### src/rtl/vedicmult_pkg.sv
// Shared widths, types and helpers for the two-requester Vedic multiplier.
// Imported by the interface, the multiplier and the arbiter top.
package vedicmult_pkg;

    localparam int W_OP         = 16;
    localparam int W_PROD       = 32;
    localparam int MULT_LAT_DEF = 1;

    typedef logic [0:0] req_id_t;

    // One slot of the in-flight tracker: occupancy and owning requester.
    typedef struct packed {
        logic    valid;
        req_id_t id;
    } track_t;

    // 8x8 Urdhva-Tiryagbhyam step built from four 4x4 partial products:
    // vertical (hi*hi, lo*lo) and crosswise (hi*lo + lo*hi) terms.
    function automatic logic [15:0] vedic8(input logic [7:0] x,
                                           input logic [7:0] y);
        logic [7:0] hh, hl, lh, ll;
        logic [8:0] mid;
        hh  = {4'b0, x[7:4]} * {4'b0, y[7:4]};
        hl  = {4'b0, x[7:4]} * {4'b0, y[3:0]};
        lh  = {4'b0, x[3:0]} * {4'b0, y[7:4]};
        ll  = {4'b0, x[3:0]} * {4'b0, y[3:0]};
        mid = {1'b0, hl} + {1'b0, lh};
        return {hh, ll} + {3'b0, mid, 4'b0};
    endfunction

endpackage

### src/rtl/vedicmult_arbiter_if.sv
// Request/response bundle between two requesters and the arbiter.
// master: requester side (drives valid/operands); slave: arbiter side.
interface vedicmult_arbiter_if;
    import vedicmult_pkg::*;

    logic              req0_valid;
    logic [W_OP-1:0]   req0_a;
    logic [W_OP-1:0]   req0_b;
    logic              req0_ready;
    logic              req1_valid;
    logic [W_OP-1:0]   req1_a;
    logic [W_OP-1:0]   req1_b;
    logic              req1_ready;
    logic              rsp_valid;
    req_id_t           rsp_id;
    logic [W_PROD-1:0] rsp_prod;
    logic              busy;

    modport master (
        output req0_valid, req0_a, req0_b,
        output req1_valid, req1_a, req1_b,
        input  req0_ready, req1_ready,
        input  rsp_valid, rsp_id, rsp_prod, busy
    );

    modport slave (
        input  req0_valid, req0_a, req0_b,
        input  req1_valid, req1_a, req1_b,
        output req0_ready, req1_ready,
        output rsp_valid, rsp_id, rsp_prod, busy
    );

endinterface

### src/rtl/vedicmult_16bit.sv
// Pipelined 16x16 unsigned Vedic multiplier, MULT_LAT register stages.
// Ports: a, b operands; clk; reset (sync, active-high); out product.
module vedicmult_16bit
    import vedicmult_pkg::*;
#(
    parameter int MULT_LAT = MULT_LAT_DEF
) (
    input  logic [W_OP-1:0]   a,
    input  logic [W_OP-1:0]   b,
    input  logic              clk,
    input  logic              reset,
    output logic [W_PROD-1:0] out
);

    logic [15:0]       pp_hh, pp_hl, pp_lh, pp_ll;
    logic [16:0]       mid;
    logic [W_PROD-1:0] comb;
    logic [W_PROD-1:0] pipe [MULT_LAT];

    // Same vertical/crosswise split one level up, on 8-bit halves.
    always_comb begin
        pp_hh = vedic8(a[15:8], b[15:8]);
        pp_hl = vedic8(a[15:8], b[7:0]);
        pp_lh = vedic8(a[7:0],  b[15:8]);
        pp_ll = vedic8(a[7:0],  b[7:0]);
        mid   = {1'b0, pp_hl} + {1'b0, pp_lh};
        comb  = {pp_hh, pp_ll} + {7'b0, mid, 8'b0};
    end

    always_ff @(posedge clk) begin
        if (reset) begin
            for (int i = 0; i < MULT_LAT; i++)
                pipe[i] <= '0;
        end else begin
            pipe[0] <= comb;
            for (int i = 1; i < MULT_LAT; i++)
                pipe[i] <= pipe[i-1];
        end
    end

    assign out = pipe[MULT_LAT-1];

endmodule

### src/rtl/vedicmult_arbiter.sv
// Round-robin front end sharing one Vedic multiplier between two requesters.
// Ports: clk; reset (sync, active-high); bus (slave side of the bundle).
module vedicmult_arbiter
    import vedicmult_pkg::*;
#(
    parameter int MULT_LAT = MULT_LAT_DEF
) (
    input  logic                 clk,
    input  logic                 reset,
    vedicmult_arbiter_if.slave   bus
);

    req_id_t                  rr;
    logic                     ready0, ready1;
    logic                     xfer;
    req_id_t                  xfer_id;
    logic [W_OP-1:0]          op_a, op_b;
    logic [W_PROD-1:0]        mult_out;
    track_t [MULT_LAT:0]      trk;
    logic                     busy_or;

    // Requester wins if it holds the turn or the other side is idle.
    always_comb begin
        ready0  = !reset && bus.req0_valid &&
                  (rr == 1'b0 || !bus.req1_valid);
        ready1  = !reset && bus.req1_valid &&
                  (rr == 1'b1 || !bus.req0_valid);
        xfer    = ready0 || ready1;
        xfer_id = req_id_t'(ready1);
    end

    // Operands are held between transfers so the multiplier stays quiet.
    always_ff @(posedge clk) begin
        if (reset) begin
            rr   <= '0;
            op_a <= '0;
            op_b <= '0;
        end else if (xfer) begin
            rr   <= ~xfer_id;
            op_a <= ready1 ? bus.req1_a : bus.req0_a;
            op_b <= ready1 ? bus.req1_b : bus.req0_b;
        end
    end

    // Slot 0 lines up with the operand registers; slot MULT_LAT with out.
    always_ff @(posedge clk) begin
        if (reset) begin
            trk <= '0;
        end else begin
            trk[0] <= '{valid: xfer, id: xfer_id};
            for (int i = 1; i <= MULT_LAT; i++)
                trk[i] <= trk[i-1];
        end
    end

    always_comb begin
        busy_or = 1'b0;
        for (int i = 0; i <= MULT_LAT; i++)
            busy_or = busy_or | trk[i].valid;
    end

    vedicmult_16bit #(
        .MULT_LAT (MULT_LAT)
    ) u_mult (
        .a     (op_a),
        .b     (op_b),
        .clk   (clk),
        .reset (reset),
        .out   (mult_out)
    );

    assign bus.req0_ready = ready0;
    assign bus.req1_ready = ready1;
    assign bus.rsp_valid  = trk[MULT_LAT].valid;
    assign bus.rsp_id     = trk[MULT_LAT].valid ? trk[MULT_LAT].id : '0;
    assign bus.rsp_prod   = trk[MULT_LAT].valid ? mult_out : '0;
    assign bus.busy       = busy_or;

endmodule

### src/flat_wrapper.sv
// flat-port wrapper written by rule: the top's interface ports become plain ports
module vedicmult_arbiter_flat import vedicmult_pkg::*;
#(
    parameter int MULT_LAT = MULT_LAT_DEF
)
  (clk, reset, bus_req0_valid, bus_req0_a, bus_req0_b, bus_req1_valid, bus_req1_a, bus_req1_b, bus_req0_ready, bus_req1_ready, bus_rsp_valid, bus_rsp_id, bus_rsp_prod, bus_busy);
  vedicmult_arbiter_if bus_i ();
  input  logic clk;
  input  logic reset;
  input wire logic [$bits(bus_i.req0_valid)-1:0] bus_req0_valid;
  input wire logic [$bits(bus_i.req0_a)-1:0] bus_req0_a;
  input wire logic [$bits(bus_i.req0_b)-1:0] bus_req0_b;
  input wire logic [$bits(bus_i.req1_valid)-1:0] bus_req1_valid;
  input wire logic [$bits(bus_i.req1_a)-1:0] bus_req1_a;
  input wire logic [$bits(bus_i.req1_b)-1:0] bus_req1_b;
  output wire logic [$bits(bus_i.req0_ready)-1:0] bus_req0_ready;
  output wire logic [$bits(bus_i.req1_ready)-1:0] bus_req1_ready;
  output wire logic [$bits(bus_i.rsp_valid)-1:0] bus_rsp_valid;
  output wire logic [$bits(bus_i.rsp_id)-1:0] bus_rsp_id;
  output wire logic [$bits(bus_i.rsp_prod)-1:0] bus_rsp_prod;
  output wire logic [$bits(bus_i.busy)-1:0] bus_busy;
  assign bus_i.req0_valid = bus_req0_valid;
  assign bus_i.req0_a = bus_req0_a;
  assign bus_i.req0_b = bus_req0_b;
  assign bus_i.req1_valid = bus_req1_valid;
  assign bus_i.req1_a = bus_req1_a;
  assign bus_i.req1_b = bus_req1_b;
  assign bus_req0_ready = bus_i.req0_ready;
  assign bus_req1_ready = bus_i.req1_ready;
  assign bus_rsp_valid = bus_i.rsp_valid;
  assign bus_rsp_id = bus_i.rsp_id;
  assign bus_rsp_prod = bus_i.rsp_prod;
  assign bus_busy = bus_i.busy;
  vedicmult_arbiter #(.MULT_LAT(MULT_LAT)) u_core (.clk(clk), .reset(reset), .bus(bus_i));
endmodule
### config.mk
export PLATFORM = asap7
export DESIGN_NAME = vedicmult_arbiter_flat
export DESIGN_NICKNAME = d
export VERILOG_FILES = /design/src/rtl/vedicmult_pkg.sv /design/src/rtl/vedicmult_arbiter_if.sv /design/src/rtl/vedicmult_16bit.sv /design/src/rtl/vedicmult_arbiter.sv /design/src/flat_wrapper.sv
export SDC_FILE = /design/constraint.sdc
export NUM_CORES = 1
export LEC_CHECK = 0
export ABC_AREA = 1
export BUFFER_PORTS_ARGS = -buffer_cell BUFx2_ASAP7_75t_R
export CELL_PAD_IN_SITES_DETAIL_PLACEMENT = 1
export CELL_PAD_IN_SITES_GLOBAL_PLACEMENT = 2
export CORE_MARGIN = 0.5
export CORE_UTILIZATION = 25
export CORNER = BC
export CTS_CLUSTER_SIZE = 20
export DETAILED_ROUTE_END_ITERATION = 16
export PLACE_DENSITY_LB_ADDON = 0.1
export SYNTH_ARGS = -nofsm -noshare
export SYNTH_HDL_FRONTEND = slang
export SYNTH_SLANG_ARGS = --single-unit
### constraint.sdc
# times in ps, capacitances in fF
create_clock -name clk -period 1530 [get_ports clk]
set_input_delay 306 -clock clk [delete_from_list [all_inputs] [get_ports clk]]
set_output_delay 306 -clock clk [all_outputs]
set_load 5 [all_outputs]
==> impl_metrics.csv, run 1 <==
group,metric,value,unit
placed_design,dpl_worst_slack,615.5,ps
route,vias_per_cell,6.451,
synth,post_synthesis_cell_type_with_the_largest_combined_area,"XOR2x2",
finish,design.final.nets,2111,
route,detailroute.via_count,14080,
synth,netlist.area_leader.share,14.23,%
critical_path,crit_fanout,17,
sta,setup_total_negative_slack,0,ps
synth,synthCells,1873,
sta,max-slew-margin-rel,42.07,%
cts,cts_repair_resize_count,0,
critical_path,cp.arrival,941,ps
cts,htree_levels,3,
worst_hold_path,holdPathStages,1,
sta,timing_hold_violations_final,0,
sta,final_min_period_over_clock_period,59.05,%
finish,fraction_of_layout_cells_with_a_size_suffix_above_1,31.16,%
sta,clock-skew-final,3.329,ps
critical_path,nature_of_the_critical_path_startpoint,"flop",
sta,slew_viol_final,0,
route,number_of_nets_with_antenna_violations_after_detailed_routing,0,
synth,post_synth_instance_area,207.4,sq um
cts,clock_latency,46,ps
worst_hold_path,whs_endpoint,"u_core.trk[2]",
grt,grt_pass1_vias,14160,
sta,setup_repair_after_global_routing_missed_its_margin,"no",
die,core_area,822.2,sq um
grt,grt_start_max_net_pins,45,
placed_design,placement.cell_area,215.8,sq um
synth,yosys.cell_count.top_type,"NOR2x1",
critical_path,setup.reg_to_reg.worst_slack,626,ps
synth,netlist_cell_types,39,
cts,cts-root-to-sink-buffers,2,
grt,first_pass_grt_wire_length,8414,um
die,site_row_count,106,
die,die_x,29.80,um
die,top_level_ports,105,
synth,ys_async_sr_fraction,0,%
cts,cts_hold_buf,0,
synth,synth.yosys.seq_area_share,9.702,%
sta,max_freq,1107,MHz
route,wirelength,5590,um
synth,post_synth_net_total,2073,
sta,crit_path_time_final,903.5,ps
synth,postSynth.topFlopCell,"DFFHQNx1",
power,powerDensity,1574,nW/um^2
die,die_h,29.80,um
route,wl_m2,2681,um
synth,synth.yosys.warnings,1,
critical_path,worst_r2r_path_depth,33,
grt,remaining_global_route_overflow,0,
critical_path,worstSetupPathType,"flop to flop",
route,m3RoutedLength,2639,um
cts,cts-root-buf,"BUFx8",
critical_path,critical_path.max_stage_delay,104,ps
route,detail_route.drc_violations,0,
placed_design,port-buffer-count,104,
finish,syn_to_final_growth,5.463,%
power,static-leakage-power,0.1505,uW
route,m4WireLength,208,um
synth,synth-seq-cells,69,
synth,postSynthAreaPerCell,0.1107,sq um
worst_hold_path,hold_path_startpoint,"u_core.trk[0]",
run,timing.max_cap.violations,0,
cts,clk_pin_slew,15,ps
critical_path,worst-endpoint-required,1567,ps
route,drt_iter0_drc,223,
sta,tightest_slew,185.4,ps
critical_path,regToRegStartpoint,"u_core.op_b[4]",
critical_path,slowest_stage,"DFFHQNx1",
status,status,"completed",
cts,clock_tree_from_tritoncts,"built",
die,initial_utilization,25.22,%
sta,setup_violations,0,
die,die-area,888.1,sq um
cts,cts-buffers-inserted,9,
finish,n_antenna_cell,0,
synth,synth.area.top_cells,"XOR2x2 14%, NOR2x1 14%, FAx1 13%",
route,drt_pass1_iterations,4,
synth,synthTopCellsByCount,"332 x NOR2x1, 310 x INVx1, 184 x XOR2x2, 132 x FAx1, 125 x NAND2x1",
power,ir_drop,0.0006264,V
finish,postLayoutCellArea,218.7,sq um
critical_path,crit-reg2reg-capture,"u_core.u_mult.pipe[0][28]",
cts,post-cts-setup-buffers,0,
placed_design,post-dp-hpwl,4663,um
cts,cts.sinks,69,
worst_hold_path,min_path_type,"flop to flop",
sta,timing.final.ws_setup,626.5,ps
route,detail_route.wl_per_cell,2.562,um
critical_path,end_kind,"flop",
placed_design,final_replace_weighted_congestion,0.5718,
grt,gr-usage-all-layers,7.807,%
## per-stage QoR
| step | hold WS (ps) | util [%] | total power (uW) | instances |
|---|---|---|---|---|
| after floorplan | 32.84 | - | 248.0 | 1873 |
| after global placement | 33.33 | 26.25 | 267.9 | 2166 |
| after detailed placement | 33.59 | 26.25 | 268.4 | 2166 |
| after CTS | 33.99 | 26.60 | 350.0 | 2182 |
| after global routing | 35.78 | 26.60 | 360.3 | 2182 |
| final | 33.81 | 26.60 | 344.3 | 2182 |
## final cells by class
class                   count  area (sq um)
clock buffers              12         2.479
clock inverters             4        0.4082
fillers                  4455         603.5
inverters                 332         14.89
multi-input cells        1389         165.0
flip-flops and latches     69         20.12
well taps                 266         7.757
repair buffers            110         8.106
## where the power goes
part	internal, uW	switching (uW)	total, uW
Sequential	79.9	20.6	101
Clock	46.1	35.0	81.1
Combinational	68.6	93.9	163
Total	195	150	344
## layout by cell type (no fill, tap or decap), types with 16 or more instances in the layout
cell      netlist  routed
NOR2x1        332     332
INVx1         310     310
XOR2x2        184     184
FAx1          132     132
NAND2x1       125     125
AND2x2        118     118
BUFx2          59     104
AOI21x1        90      90
OAI21x1        80      80
AO21x1         69      69
DFFHQNx1       69      69
OA21x2         59      59
AND3x1         41      41
AO32x1         30      30
XNOR2x2        26      26
INVx2          19      19
NOR2x2         17      17
NAND2x2        16      16
## sequential cells by signal (all words and copies together), names as in the netlist
name	count
u_core.op_a	16
u_core.trk	3
u_core.bus.rsp_valid	1
u_core.u_mult.pipe	32
u_core.rr	1
u_core.op_b	16
## metal layers
layer / share of wire (%) / GRT usage [%]
M2: 48 / 19.96
M3: 47 / 15.25
M4: 3.7 / 1.523
M5: 1.1 / 1.182
M6: 0.018 / 0
M7: 0 / 0
## kinds of logic after synthesis
| family | count (synthesis) | share of synthesized area [%] |
|---|---|---|
| adders and majority gates | 141 | 13.56 |
| AOI/OAI and AO/OA | 353 | 18.79 |
| buffers and inverters | 415 | 10.76 |
| xor gates and xnor gates | 223 | 17.34 |
| and+or+nand+nor | 672 | 29.86 |
| DFF | 69 | 9.702 |
## critical path, delay by kind of cell, from the launching register on
family / cells / cell delay [ps]
simple gates: 8 / 189
fa+ha+maj: 6 / 280
compound gates: 13 / 184
flops: 1 / 104
xor+xnor: 1 / 25
buf+inv: 5 / 99
## how the worst max path moves through the flow
stage,from,end,slack (ps),depth (start not counted)
after floorplan,u_core.op_b[6],u_core.u_mult.pipe[0][27],729,37
after global placement,u_core.op_b[4],u_core.u_mult.pipe[0][28],629,34
after detailed placement,u_core.op_b[4],u_core.u_mult.pipe[0][28],616,34
after CTS,u_core.op_b[4],u_core.u_mult.pipe[0][28],617,33
after global routing,u_core.op_b[4],u_core.u_mult.pipe[0][30],576,33
final,u_core.op_b[4],u_core.u_mult.pipe[0][28],626,33
No activity file was read; power rests on OpenSTA's default activity.
==> inputs of run 2 (changes only) <==
--- a/config.mk
+++ b/config.mk
@@ -5,7 +5,7 @@
 export SDC_FILE = /design/constraint.sdc
 export NUM_CORES = 1
 export LEC_CHECK = 0
-export ABC_AREA = 1
+export ABC_AREA = 0
 export BUFFER_PORTS_ARGS = -buffer_cell BUFx2_ASAP7_75t_R
 export CELL_PAD_IN_SITES_DETAIL_PLACEMENT = 1
 export CELL_PAD_IN_SITES_GLOBAL_PLACEMENT = 2
==> constraint.sdc (replaced) <==
# times in ps, capacitances in fF
create_clock -name clk -period 818 [get_ports clk]
set_input_delay 163.6 -clock clk [delete_from_list [all_inputs] [get_ports clk]]
set_output_delay 163.6 -clock clk [all_outputs]
set_load 5 [all_outputs]
==> impl_metrics.csv, run 2 <==
group,metric,value,unit
sta,max-slew-margin-rel,29.93,%
sta,setup_violations,7,
power,ir_drop,0.001692,V
die,site_row_count,108,
finish,leading_cell_type_in_the_layout_fill_and_taps_excluded,"NOR2x1",
cts,htree_levels,3,
synth,synthCells,1850,
critical_path,slowest_stage,"DFFHQNx1",
die,die-area,921.4,sq um
critical_path,critPathCapture,"u_core.u_mult.pipe[0][27]",
die,die_x,30.35,um
cts,clock_latency,47,ps
finish,number_of_filler_cells_placed_in_the_layout,4796,
finish,post_layout_nonfiller_instances,2344,
route,detail_route.wl_per_cell,2.747,um
route,number_of_nets_with_antenna_violations_after_detailed_routing,0,
route,drt_iter0_drc,350,
critical_path,regToRegStartpoint,"u_core.op_a[1]",
route,detail_route.drc_violations,0,
finish,n_antenna_cell,0,
finish,layout_top_registers,"u_core.u_mult.pipe x32, u_core.op_a x16, u_core.op_b x16",
critical_path,worst-endpoint-required,856,ps
finish,largest_reg_flops,32,
die,top_level_ports,105,
cts,cts-buffers-inserted,9,
status,status,"complete, but fails checks",
sta,crit_path_time_final,840.1,ps
route,wirelength,6438,um
finish,design.final.nets,2268,
route,drt_pass1_iterations,5,
synth,post_synth_net_total,2050,
critical_path,critical_path.max_stage_delay,44,ps
run,timing.max_cap.violations,0,
cts,cts_hold_buf,0,
placed_design,port-buffer-count,104,
synth,postSynth.topFlopCell,"DFFHQNx1",
sta,max_freq,1190,MHz
worst_hold_path,min_path_type,"flop to flop",
critical_path,end_kind,"flop",
placed_design,placement.cell_area,240.4,sq um
synth,netlist_cell_types,45,
grt,remaining_global_route_overflow,0,
critical_path,worstSetupPathType,"flop to flop",
synth,synth-seq-cells,69,
worst_hold_path,hold_path_startpoint,"u_core.trk[0]",
route,detailroute.via_count,16420,
placed_design,final_replace_weighted_congestion,0.5521,
sta,setup_repair_after_global_routing_missed_its_margin,"yes",
synth,post_synthesis_cell_type_with_the_largest_combined_area,"XNOR2x2",
synth,yosys.cell_count.top_type,"NOR2x1",
cts,cts-root-buf,"BUFx8",
synth,synth.area.top_cells,"XNOR2x2 15%, FAx1 13%, NOR2x1 11%",
cts,cts-root-to-sink-buffers,2,
critical_path,crit_fanout,10,
route,vias_per_cell,7.004,
synth,postSynthAreaPerCell,0.1164,sq um
finish,postLayoutCellArea,245.8,sq um
synth,synth.yosys.seq_area_share,9.340,%
cts,clock_tree_from_tritoncts,"built",
finish,mostFrequentLayoutCells,"273 x NOR2x1, 210 x INVx1, 209 x BUFx3",
status,failed_checks,"setup timing",
power,powerDensity,2766,nW/um^2
grt,gr-usage-all-layers,8.495,%
grt,grt_pass1_vias,15760,
synth,synthTopCellsByCount,"279 x NOR2x1, 217 x INVx1, 199 x XNOR2x2, 132 x FAx1, 116 x BUFx2",
critical_path,crit-reg2reg-capture,"u_core.u_mult.pipe[0][27]",
critical_path,worst_r2r_path_depth,38,
sta,final_min_period_over_clock_period,102.7,%
finish,fraction_of_layout_cells_with_a_size_suffix_above_1,48.63,%
sta,timing.final.ws_setup,-22.15,ps
synth,netlist.area_leader.share,14.82,%
critical_path,cpMostUsedCell,"FAx1",
grt,grt_start_max_net_pins,80,
synth,ys_async_sr_fraction,0,%
critical_path,cp.arrival,878,ps
critical_path,nature_of_the_critical_path_startpoint,"flop",
die,initial_utilization,25.24,%
die,die_h,30.35,um
sta,clock-skew-final,4.708,ps
synth,synth.yosys.warnings,1,
die,core_area,853.5,sq um
sta,tightest_slew,224.2,ps
sta,timing_hold_violations_final,0,
cts,cts.sinks,69,
critical_path,setup.reg_to_reg.worst_slack,-22,ps
placed_design,numPlacedInstances,2305,
placed_design,dpl_worst_slack,-51.24,ps
power,static-leakage-power,0.1879,uW
sta,slew_viol_final,0,
finish,registers.top_by_ff_count,"u_core.u_mult.pipe",
finish,syn_to_final_growth,14.11,%
synth,post_synth_instance_area,215.4,sq um
finish,fin_util,28.80,%
cts,clk_pin_slew,14,ps
placed_design,post-dp-hpwl,5318,um
critical_path,startpoint_of_the_most_critical_setup_path,"u_core.op_a[1]",
grt,first_pass_grt_wire_length,9524,um
==> run 2: logic make-up (layout without fill, tap and decap cells) <==
group	Yosys count	in the layout	synth area share [%]
buffers and inverters	341	564	8.832
XOR/XNOR	247	247	18.40
adder cells (fa/ha/maj)	184	184	15.68
flip-flops	69	69	9.340
AO/OA/AOI/OAI	323	323	19.04
AND/OR/NAND/NOR	686	686	28.72
==> run 2: report_power, final <==
part	leakage [uW]	total, uW	internal (uW)	switching, uW
combinational	0.174	376	180	196
sequential	0.0113	159	148	10.9
clock	0.00247	145	81.0	64.2
==> run 2: timing repair <==
action / CTS / global route
resized for setup: 9 / 4
setup endpoints to repair: 9 / 12
pin swaps: 26 / 44
setup buffers: 14 / 9
==> run 2: metrics by stage <==
stage | TNS, ps | hold WS (ps) | total power, uW
after floorplan | -418.6 | 32.84 | 462.2
after global placement | -265.3 | 34.47 | 536.6
after detailed placement | -289.6 | 33.90 | 537.2
after CTS | -141.5 | 35.71 | 686.3
after global routing | -366.5 | 35.69 | 707.7
final | -89.99 | 34.34 | 680.0
==> run 2: final cells by class <==
class / instances / area (sq um) / area share (%)
sequential: 69 / 20.14 / 8.191
tap: 271 / 7.902 / 3.215
multi-input combinational: 1440 / 176.8 / 71.90
inverter: 217 / 9.608 / 3.909
clock buffer: 12 / 2.362 / 0.9609
timing repair buffer: 331 / 28.43 / 11.57
clock inverter: 4 / 0.6269 / 0.2550
==> run 2: worst max-delay path: cells and delay by family (launching register included) <==
family	cells	cell delay (ps)
AO/OA/AOI/OAI	9	191
AND/OR/NAND/NOR	10	177
XOR/XNOR	3	76
adder cells (fa/ha/maj)	8	240
flip-flops	1	44
buffers and inverters	8	99
==> run 2: worst min-delay path by stage <==
stage | to | slack [ps] | cells after the start
after floorplan | u_core.trk[2] | 33 | 1
after global placement | u_core.trk[2] | 34 | 1
after detailed placement | u_core.trk[2] | 34 | 1
after CTS | u_core.trk[2] | 36 | 1
after global routing | u_core.trk[2] | 36 | 1
final | u_core.trk[2] | 34 | 1
==> run 2: layer usage <==
metal,global-route usage [%],vias to the layer above,wire (um)
M1,-,6213,-
M3,17.62,416,3214
M2,21.09,9738,2955
M7,0,-,0
M6,0,0,0
M4,1.310,51,221
M5,0.9005,0,47
==> inputs of run 3 (changes only) <==
==> constraint.sdc (replaced) <==
# times in ps, capacitances in fF
create_clock -name clk -period 1035 [get_ports clk]
set_input_delay 207 -clock clk [delete_from_list [all_inputs] [get_ports clk]]
set_output_delay 207 -clock clk [all_outputs]
set_load 5 [all_outputs]
==> impl_metrics.csv, run 3 (synthesis results as in run 2) <==
group,metric,value,unit
grt,grt_start_max_net_pins,81,
cts,post-cts-setup-buffers,0,
route,number_of_nets_with_antenna_violations_after_detailed_routing,0,
worst_hold_path,min_path_type,"flop to flop",
route,m4WireLength,201,um
sta,setup_violations,0,
placed_design,port-buffer-count,104,
finish,registers.top_by_ff_count,"u_core.u_mult.pipe",
sta,tightest_slew,206.3,ps
sta,setup_total_negative_slack,0,ps
sta,max-slew-margin-rel,35.53,%
sta,timing_hold_violations_final,0,
sta,crit_path_time_final,951.0,ps
route,detail_route.drc_violations,0,
finish,syn_to_final_growth,6.295,%
route,detail_route.wl_per_cell,2.932,um
finish,fraction_of_layout_cells_with_a_size_suffix_above_1,43.06,%
sta,max_freq,1052,MHz
critical_path,regToRegStartpoint,"u_core.op_a[0]",
die,die_x,30.35,um
cts,htree_levels,3,
cts,clock_latency,48,ps
finish,design.final.nets,2090,
sta,slew_viol_final,0,
critical_path,worst-endpoint-required,1077,ps
grt,remaining_global_route_overflow,0,
die,die-area,921.4,sq um
route,detailroute.via_count,15630,
worst_hold_path,whs_endpoint,"u_core.trk[2]",
cts,cts-root-to-sink-buffers,2,
power,power.share.combinational,52.9,%
finish,mostFrequentLayoutCells,"279 x NOR2x1, 216 x INVx1, 199 x XNOR2x2",
cts,clk_pin_slew,17,ps
route,m3RoutedLength,2996,um
critical_path,worst_r2r_path_depth,35,
cts,cts.sinks,69,
power,p_sw_share,42.35,%
critical_path,end_kind,"flop",
power,powerDensity,2173,nW/um^2
cts,cts-buffers-inserted,9,
finish,layout_top_registers,"u_core.u_mult.pipe x32, u_core.op_a x16, u_core.op_b x16",
power,ir_drop,0.0006882,V
critical_path,crit-reg2reg-capture,"u_core.u_mult.pipe[0][27]",
run,timing.max_cap.violations,0,
critical_path,worstSetupPathType,"flop to flop",
route,wirelength,6351,um
die,die_h,30.35,um
route,wl_m2,3092,um
die,top_level_ports,105,
die,initial_utilization,25.24,%
route,vias_per_cell,7.214,
route,drt_pass1_iterations,4,
cts,cts_repair_resize_count,0,
status,status,"completed",
cts,cts-root-buf,"BUFx8",
finish,n_antenna_cell,0,
cts,cts_hold_buf,0,
route,drt_iter0_drc,352,
power,static-leakage-power,0.1646,uW
power,pwr-share-seq,26.1,%
cts,clock_tree_from_tritoncts,"built",
critical_path,critical_path.max_stage_delay,67,ps
sta,clock-skew-final,3.916,ps
finish,leading_cell_type_in_the_layout_fill_and_taps_excluded,"NOR2x1",
finish,post_layout_nonfiller_instances,2166,
sta,setup_repair_after_global_routing_missed_its_margin,"no",
power,totalPowerFinal,497.5,uW
worst_hold_path,holdPathStages,1,
sta,final_min_period_over_clock_period,91.88,%
finish,largest_reg_flops,32,
power,intPower,286.6,uW
placed_design,numPlacedInstances,2150,
grt,first_pass_grt_wire_length,9291,um
critical_path,crit_fanout,10,
power,net-switching-power,210.7,uW
critical_path,nature_of_the_critical_path_startpoint,"flop",
critical_path,slowest_stage,"DFFHQNx1",
critical_path,setup.reg_to_reg.worst_slack,84,ps
placed_design,post-dp-hpwl,5092,um
die,core_area,853.5,sq um
placed_design,final_replace_weighted_congestion,0.5607,
grt,grt_pass1_vias,14840,
die,site_row_count,108,
power,clockPowerShare,20.9,%
worst_hold_path,hold_path_startpoint,"u_core.trk[0]",
grt,gr-usage-all-layers,8.343,%
critical_path,cp.arrival,993,ps
-- run 3: cell types whose count changed in the layout (fill, tap and decap cells not counted), moves of 2 or more --
cell / change
NOR2x2: -6
BUFx4f: -3
AND2x2: +2
INVx2: -5
NOR2x1: +6
BUFx3: -171
INVx1: +6
AND2x4: -2
BUFx6f: -6
-- run 3: routing by layer --
metal,vias to the layer above,part of all wire (%),GRT usage (%)
M6,0,0,0
M4,51,3.2,1.123
M1,5855,-,-
M2,9275,49,21.92
M3,445,47,16.23
M5,0,0.94,1.147
M7,-,0,0
-- run 3: worst max-delay path by stage --
stage                         startpoint                   endpoint  slack (ps)  cells past startpoint
final                     u_core.op_a[0]  u_core.u_mult.pipe[0][27]          84                     35
after global routing      u_core.op_a[0]  u_core.u_mult.pipe[0][27]          36                     35
after CTS                 u_core.op_a[0]  u_core.u_mult.pipe[0][27]          77                     35
after detailed placement  u_core.op_a[0]  u_core.u_mult.pipe[0][27]          73                     35
after global placement    u_core.op_a[0]  u_core.u_mult.pipe[0][27]          84                     35
after floorplan           u_core.op_a[0]  u_core.u_mult.pipe[0][27]         108                     38
-- run 3: worst max-delay path: cells and delay by family (launching register included) --
kind | cells | cell delay (ps)
compound gates | 9 | 217
xor+xnor | 2 | 55
fa+ha+maj | 9 | 341
buf+inv | 7 | 116
flops | 1 | 67
simple gates | 8 | 142
-- run 3: per-stage QoR --
step	hold WS [ps]	setup slack, ps	area (sq um)	utilization, %
after floorplan	32.84	108.1	215.4	-
after global placement	33.53	84.34	226.2	26.50
after detailed placement	33.50	73.10	226.4	26.53
after CTS	34.03	77.31	229.0	26.83
after global routing	34.59	35.89	229.0	26.83
final	33.65	84.01	229.0	26.83
-- run 3: power groups by stage --
stage               Sequential [uW]  Clock, uW  Combinational [uW]
floorplan                       126          0                 235
global placement                134          0                 266
detailed placement              134          0                 266
CTS                             131        109                 267
global route                    131        112                 277
finish                          130        104                 263
-- run 3: cell type report --
cell class              count  area (sq um)
clock inverters             6        0.7436
clock buffers              10         1.808
inverters                 217         9.506
well taps                 271         7.902
repair buffers            153         12.63
flip-flops and latches     69         20.12
multi-input cells        1440         176.3
fillers                  4549         624.5
